==> src/rtl/regfile_rv_if.sv <==
// rtl/regfile_rv_if.sv - issue, operand and writeback signals between decoder/ALU and register file
//   master: decoder/ALU side (drives issue indices and writeback, observes stall and operands)
//   slave : register file side
//   enable/rs1/rs2/rd      issue request and its register indices
//   stall                  issue refused this cycle (combinational)
//   rs1_value/rs2_value    registered operands
//   operands_valid         operands belong to the issue accepted on the previous edge
//   wb_enable/wb_rd/wb_data writeback from the ALU, never back-pressured
interface regfile_rv_if #(
    parameter int XLEN = 32,
    parameter int AW   = 5
);
    logic            enable;
    logic [AW-1:0]   rs1;
    logic [AW-1:0]   rs2;
    logic [AW-1:0]   rd;
    logic            stall;
    logic [XLEN-1:0] rs1_value;
    logic [XLEN-1:0] rs2_value;
    logic            operands_valid;
    logic            wb_enable;
    logic [AW-1:0]   wb_rd;
    logic [XLEN-1:0] wb_data;

    modport master (
        output enable, rs1, rs2, rd, wb_enable, wb_rd, wb_data,
        input  stall, rs1_value, rs2_value, operands_valid
    );

    modport slave (
        input  enable, rs1, rs2, rd, wb_enable, wb_rd, wb_data,
        output stall, rs1_value, rs2_value, operands_valid
    );
endinterface

==> src/rtl/regfile_rv.sv <==
// rtl/regfile_rv.sv - RV32I integer register file with busy scoreboard and registered operand read
//   clock  rising-edge system clock
//   reset  asynchronous active-high reset; clears array, busy bits and operand outputs
//   bus    regfile_rv_if.slave: issue indices in, stall/operands out, writeback in
module regfile_rv #(
    parameter int XLEN = 32,
    parameter int NREG = 32
) (
    input  logic        clock,
    input  logic        reset,
    regfile_rv_if.slave bus
);
    localparam int AW = $clog2(NREG);

    logic [XLEN-1:0] regs [NREG];
    logic [NREG-1:0] busy;
    logic [NREG-1:0] busy_eff;
    logic [NREG-1:0] busy_next;
    logic            wb_write;
    logic            accept;
    logic [XLEN-1:0] op1;
    logic [XLEN-1:0] op2;

    // Index 0 reads as zero; a same-cycle writeback to the index is forwarded.
    function automatic logic [XLEN-1:0] operand(input logic [AW-1:0] idx);
        if (idx == '0)
            return '0;
        else if (bus.wb_enable && bus.wb_rd == idx)
            return bus.wb_data;
        else
            return regs[idx];
    endfunction

    assign wb_write = bus.wb_enable && (bus.wb_rd != '0);

    // A writeback landing this cycle retires the hazard, so it does not stall.
    always_comb begin
        busy_eff = '0;
        for (int i = 0; i < NREG; i++)
            busy_eff[i] = busy[i] && !(bus.wb_enable && bus.wb_rd == AW'(i));
    end

    // busy[0] is never set, so index 0 cannot contribute to a stall.
    assign bus.stall = bus.enable &&
                       (busy_eff[bus.rs1] || busy_eff[bus.rs2] || busy_eff[bus.rd]);
    assign accept    = bus.enable && !bus.stall;
    assign op1       = operand(bus.rs1);
    assign op2       = operand(bus.rs2);

    // Issue set is applied after the writeback clear so it wins on the same index.
    always_comb begin
        busy_next = busy;
        if (wb_write)
            busy_next[bus.wb_rd] = 1'b0;
        if (accept && bus.rd != '0)
            busy_next[bus.rd] = 1'b1;
    end

    always_ff @(posedge clock or posedge reset) begin
        if (reset) begin
            for (int i = 0; i < NREG; i++)
                regs[i] <= '0;
            busy               <= '0;
            bus.rs1_value      <= '0;
            bus.rs2_value      <= '0;
            bus.operands_valid <= 1'b0;
        end else begin
            bus.operands_valid <= accept;
            if (accept) begin
                bus.rs1_value <= op1;
                bus.rs2_value <= op2;
            end
            if (wb_write)
                regs[bus.wb_rd] <= bus.wb_data;
            busy <= busy_next;
        end
    end
endmodule
==> src/flat_wrapper.sv <==
// flat-port wrapper written by rule: the top's interface ports become plain ports
module regfile_rv_flat 
#(
    parameter int XLEN = 32,
    parameter int NREG = 32
)
  (clock, reset, bus_enable, bus_rs1, bus_rs2, bus_rd, bus_wb_enable, bus_wb_rd, bus_wb_data, bus_stall, bus_rs1_value, bus_rs2_value, bus_operands_valid);
  regfile_rv_if #(.XLEN(XLEN)) bus_i ();
  input  logic clock;
  input  logic reset;
  input wire logic [$bits(bus_i.enable)-1:0] bus_enable;
  input wire logic [$bits(bus_i.rs1)-1:0] bus_rs1;
  input wire logic [$bits(bus_i.rs2)-1:0] bus_rs2;
  input wire logic [$bits(bus_i.rd)-1:0] bus_rd;
  input wire logic [$bits(bus_i.wb_enable)-1:0] bus_wb_enable;
  input wire logic [$bits(bus_i.wb_rd)-1:0] bus_wb_rd;
  input wire logic [$bits(bus_i.wb_data)-1:0] bus_wb_data;
  output wire logic [$bits(bus_i.stall)-1:0] bus_stall;
  output wire logic [$bits(bus_i.rs1_value)-1:0] bus_rs1_value;
  output wire logic [$bits(bus_i.rs2_value)-1:0] bus_rs2_value;
  output wire logic [$bits(bus_i.operands_valid)-1:0] bus_operands_valid;
  assign bus_i.enable = bus_enable;
  assign bus_i.rs1 = bus_rs1;
  assign bus_i.rs2 = bus_rs2;
  assign bus_i.rd = bus_rd;
  assign bus_i.wb_enable = bus_wb_enable;
  assign bus_i.wb_rd = bus_wb_rd;
  assign bus_i.wb_data = bus_wb_data;
  assign bus_stall = bus_i.stall;
  assign bus_rs1_value = bus_i.rs1_value;
  assign bus_rs2_value = bus_i.rs2_value;
  assign bus_operands_valid = bus_i.operands_valid;
  regfile_rv #(.XLEN(XLEN), .NREG(NREG)) u_core (.clock(clock), .reset(reset), .bus(bus_i));
endmodule
==> config.mk <==
export PLATFORM = asap7
export DESIGN_NAME = regfile_rv_flat
export DESIGN_NICKNAME = d
export VERILOG_FILES = /design/src/rtl/regfile_rv_if.sv /design/src/rtl/regfile_rv.sv /design/src/flat_wrapper.sv
export SDC_FILE = /design/constraint.sdc
export NUM_CORES = 2
export LEC_CHECK = 0
export BUFFER_PORTS_ARGS = -buffer_cell BUFx4_ASAP7_75t_R
export CAP_MARGIN = 15
export CORE_MARGIN = 1.2
export CORE_UTILIZATION = 30
export CORNER = TC
export DETAILED_ROUTE_END_ITERATION = 7
export GPL_TIMING_DRIVEN = 0
export SETUP_SLACK_MARGIN = 50.0
export SLEW_MARGIN = 30
export SYNTH_ARGS = -nofsm -noshare
export SYNTH_HDL_FRONTEND = slang
export SYNTH_SLANG_ARGS = --single-unit
==> constraint.sdc <==
# times in ps, capacitances in fF
create_clock -name clock -period 6120 [get_ports clock]
set_input_delay 1224 -clock clock [delete_from_list [all_inputs] [get_ports clock]]
set_output_delay 1224 -clock clock [all_outputs]
set_load 0.5 [all_outputs]
# == Yosys cells after proc, flatten, opt, wreduce, memory -nomap -nowiden ==
# Cells that the tools add are included.
# word_totals
regBits,1121
latchBits,0
ram_bits,0
rom_bits,0
in_bits,56
wordCells,223
memories,0
# op_classes
addsub,0
multipliers,0
div,0
n_lt_le_gt_ge,10
n_eq_ne,33
shift,0
n_mux,25
bitwise,6
n_reduce_logical,113
# op_table
op,count
bitwise mux 1024 bit,1
2-to-1 mux 32 bit,11
binary-select mux 32 bit (select 5 bit),2
demux 32 bit (select 5 bit),1
== test 5 bit (second input constant),16
logical AND 1 bit,73
== test 5 x 4 -> 1 bit (second input constant),8
zero test 1 bit,33
AND 32 bit,1
inverter 32 bit,1
OR 32 bit,1
< comparator 5 x 6 -> 1 bit (second input constant),4
== test 5 x 3 -> 1 bit (second input constant),4
greater-or-equal comparator 6 bit (second input constant),3
inverter 5 -> 6 bit,3
binary-select mux 1 bit (select 5 bit),3
zero test 5 bit,3
demux 1 bit (select 5 bit),2
== test 5 x 2 -> 1 bit (second input constant),2
== test 5 bit,2
greater-or-equal comparator 5 x 1 -> 1 bit (second input constant),2
nonzero test 5 bit,2
< comparator 6 x 1 -> 1 bit (second input constant),1
== test 5 x 1 -> 1 bit (second input constant),1
2 further kinds,7

# == Logic depth before layout (Yosys ltp) ==
# depth
word_depth,13
depth_mapped,13
mapped_depth_nobuf,10

# == Least setup slack after synthesis ==
# Ideal clock, no wire load.
# synth_path
path_kind,in2out
start,in bus_wb_rd[0]
end,out bus_stall
arrival_ps,1535.5
required_time_ps,4896.0
path_slack_ps,3360.5
cell_stages,12
path_buffers,5
cell_sequence,BUFx3 -> BUFx3 -> AND4x1 -> BUFx3 -> NAND2x1 -> OA211x2 -> OA211x2 -> AOI211x1 -> OA21x2 -> BUFx3 -> BUFx3 -> AOI21x1
# synth_between
elab_chain_len,9
elab_cells_between_ends,137
classes_between,eq/ne (31); mux (6); reduce/logical (100)
# synth_rtl
element,line,rtl
"start, declared",flat_wrapper.sv:16,input wire logic [$bits(bus_i.wb_rd)-1:0] bus_wb_rd;
== test 5 x 1 -> 1 bit (tied with other cells),regfile_rv.sv:40,busy_eff[i] = busy[i] && !(bus.wb_enable && bus.wb_rd == AW'(i));
logical AND 1 bit,regfile_rv.sv:40,
zero test 1 bit,regfile_rv.sv:40,
logical AND 1 bit,regfile_rv.sv:40,
binary-select mux 1 bit (select 5 bit),regfile_rv.sv:45,(busy_eff[bus.rs1] || busy_eff[bus.rs2] || busy_eff[bus.rd]);
2-to-1 mux 1 bit (implied by the code),regfile_rv.sv:45,
logical OR 1 bit,regfile_rv.sv:45,
logical OR 1 bit *,regfile_rv.sv:45,
logical AND 1 bit *,regfile_rv.sv:44,assign bus.stall = bus.enable &&
"end, declared",flat_wrapper.sv:18,output wire logic [$bits(bus_i.stall)-1:0] bus_stall;
# Mark *: on every way between the ends. The rest lies on a longest branch, timed or not. The select of a mux whose other input is x is not followed.

# == Worst setup path in the final report ==
# layout_path
start,in bus_rs2[1]
end,out bus_stall
# layout_between
elab_chain_len,5
# layout_rtl
element,line,rtl
"start, declared",flat_wrapper.sv:13,input wire logic [$bits(bus_i.rs2)-1:0] bus_rs2;
binary-select mux 1 bit (select 5 bit),regfile_rv.sv:45,
2-to-1 mux 1 bit (implied by the code),regfile_rv.sv:45,
logical OR 1 bit (2 in a row),regfile_rv.sv:45,
logical AND 1 bit,regfile_rv.sv:44,
# No other way between the ends. The select of a mux whose other input is x is not followed.

==> impl_metrics.yaml <==
timing:
  fin_skew_ps: 15.37
  slew_headroom: 0.4948
  period_minus_slack_ps: 2932
  worst_slack_ps: 3188
  fmax_ghz: 0.3410
  tightest_slew_ps: 161.7
  final_min_period_over_clock_period: 0.4792
  finalHoldViolations: 0
  setup_tns_ps: 0
  finalSetupViolCount: 0
  maxSlewViolCount: 0
  rsz0062_at_grt: "false"
cts:
  numCtsBuffers: 61
  post-cts-setup-buffers: 0
  cts-htree-levels: 2
  cts.path.max_buffers: 3
  clkLatencyLatePin_ps: 118
  clkTransAtPathRegs_ps: 19
  cts_tree: "built"
  hold_buffers: 0
  cts_root_buffer: "BUFx16f"
  cts_sinks: 1088
  cts_resized: 0
grt:
  grt_max_degree: 45
  grt_first_pass_wirelength_microns: 67600
  grt_pass1_vias: 77162
  grt_usage: 0.1663
  overflow: 0
synth:
  ys_ff_latch: 1088
  yosysTopAreaCellShare: 0.4028
  avgSynthCellArea_sq_um: 0.1294
  synth_seq_area_share: 0.4028
  syn-cell-area_sq_um: 1024
  yosys_warnings: 1
  netlist.top_cell.by_area: "DFFASRHQNx1"
  ys_top_cells_by_area: "DFFASRHQNx1, NAND2x1, OA211x2, OA21x2, BUFx2"
  synth.distinct_cells: 38
  synthCells: 7914
final_layout:
  multi_input_area_sq_um: 521.1
  fin_util: 0.3385
  layout-drive-gt1-share: 0.3709
  fin_cells: 9901
  final_cell_area_sq_um: 1147
  regArea_sq_um: 412.4
  fill_cells: 15828
  diodes: 0
  nNetsFinal: 9262
  area_growth_pct: 12.02
routing:
  ant_nets: 0
  wirelength_m2_microns: 13990
  wire_per_inst_microns: 5.474
  m3_length_microns: 22190
  drt-total-wl_microns: 54200
  wl_m4_microns: 12470
  drt_iter0_drc: 3661
  vias_per_cell: 9.989
  vias: 98906
  drc: 0
  first_pass_iters: 6
worst_setup_path:
  cp.required_ps: 4896
  crit_fanout: 10
  crit_start: "bus_rs2[1]"
  cp.arrival_ps: 1708
  cp-end-kind: "output port"
  path_class: "input port to output port"
  r2r_start: "u_core.busy[27]"
  worst_setup_path_start_kind: "input port"
die:
  die_y_microns: 60.82
  start_util: 0.3022
  boundaryPins: 122
  core-area_sq_um: 3389
  fp.dieW_microns: 60.82
  fp-row-count: 215
  dieArea_sq_um: 3699
power_and_ir_drop:
  p_leak_nw: 821.5
  p_per_area_nw_per_um2: 651.1
  peakVddDrop_v: 0.0003240
placed_design:
  dp.cells: 9790
  dp_hpwl_microns: 40590
  port_buffers: 112
  place_ws_ps: 3190
  gp_congestion: 0.7566
  place_area_sq_um: 1114
outcome:
  status: "complete, no violations"
worst_hold_path:
  hold_class: "flip-flop to flip-flop"
  min-delay-start: "u_core.bus.rs1_value[22]"
job:
  maxCapViolations: 0
-- per-layer routing --
metal  part of all wire  vias up  track usage
M2                 0.26    53121       0.3094
M5                0.080      593      0.07839
M3                 0.41    13650       0.2896
M7               0.0034        -     0.004502
M1                    -    28468            -
M4                 0.23     3016       0.1419
M6                0.019       58      0.01676
-- final cells by class --
class,count,area share
buffer,808,0.05193
clock buffer,85,0.02596
clock inverter,26,0.003191
inverter,703,0.02689
multi-input combinational,5314,0.4543
sequential,1088,0.3596
tap,647,0.01645
tie,1088,0.04149
timing repair buffer,142,0.02019
-- critical path: stages --
cell and delay, ps:
BUFx4 25, BUFx2 45, BUFx2 72, BUFx2 66, AO221x1 41, AO21x1 19
OA21x2 37, BUFx3 36, BUFx3 44, AOI21x1 22, BUFx4 31
-- through the flow --
stage	hold WS (ps)	total power, W
after floorplan	56.03	0.0004972
after global placement	58.76	0.0005611
after detailed placement	58.85	0.0005454
after CTS	58.45	0.0007337
after global routing	58.99	0.0007546
final	57.40	0.0007468
-- registers in the layout, indices dropped and copies added, names as in the netlist --
| register | cells |
|---|---|
| u_core.bus.operands_valid | 1 |
| u_core.bus.rs1_value | 32 |
| u_core.busy | 31 |
| u_core.bus.rs2_value | 32 |
| u_core.regs | 992 |
-- report_power, final --
| group | switching [W] | total (W) | internal, W | leakage [nW] |
|---|---|---|---|---|
| sequential | 0.0000423 | 0.000296 | 0.000254 | 206 |
| clock | 0.0000839 | 0.000194 | 0.000110 | 50.6 |
| combinational | 0.000127 | 0.000256 | 0.000129 | 565 |
| total | 0.000253 | 0.000747 | 0.000493 | 822 |
-- path summary, 6_finish.rpt --
path                       cells after the start  slack [ps]                       end
setup / recovery                              11        3188                 bus_stall
hold / removal                                 1          57  u_core.bus.rs1_value[22]
setup reg to reg                              10        5645   u_core.bus.rs1_value[3]
hold reg to reg                                1          57  u_core.bus.rs1_value[22]
max in group asynchronous                     10        4598   u_core.bus.rs1_value[3]
min in group asynchronous                      2        1128          u_core.regs[668]
-- Yosys cell counts, drive strengths merged --
| cell type | instances |
|---|---|
| AND5 | 7 |
| OR5 | 12 |
| INV | 703 |
| AO33 | 3 |
| OAI21 | 4 |
| XNOR2 | 6 |
| OR3 | 384 |
| OA21 | 1131 |
| NAND2 | 1630 |
| AO32 | 61 |
| BUF | 808 |
| NAND3 | 8 |
| AND3 | 144 |
| NOR2 | 99 |
| AO21 | 426 |
| AO221 | 46 |
| AOI211 | 4 |
| AOI21 | 71 |
| OR4 | 37 |
| XOR2 | 1 |
| DFFASRHQN | 1088 |
| TIEHI | 1 |
| AND2 | 55 |
| AOI22 | 4 |
| OR2 | 157 |
| AO22 | 5 |
| OA211 | 1009 |
| AND4 | 10 |
-- cells by family (layout without fill, tap and decap cells) --
| group | count (synthesis) | count (layout) | share of synthesized area |
|---|---|---|---|
| AOI/OAI and AO/OA | 2764 | 2764 | 0.2884 |
| and+or+nand+nor | 2543 | 2543 | 0.2194 |
| buffers and inverters | 1511 | 1764 | 0.08824 |
| DFF | 1088 | 1088 | 0.4028 |
| xor gates and xnor gates | 7 | 7 | 0.001096 |
| other | 1 | 1088 | 0.00004272 |
-- placed cells by master, fill, tap and decap left out, drive strengths merged --
master     netlist  final
DFFASRHQN     1088   1088
XNOR2            6      6
AOI21           71     71
XOR2             1      1
CKINVDC          0      6
AO22             5      5
OR5             12     12
AO221           46     46
NOR2            99     99
TIEHI            1   1088
AO32            61     61
OR4             37     37
OAI21            4      4
AND3           144    144
INV            703    723
AND5             7      7
NAND2         1630   1630
AO33             3      3
NAND3            8      8
OR2            157    157
BUF            808   1035
AND4            10     10
OA21          1131   1131
OA211         1009   1009
AOI211           4      4
AND2            55     55
AO21           426    426
AOI22            4      4
OR3            384    384
(Power assumes the default switching activity.)
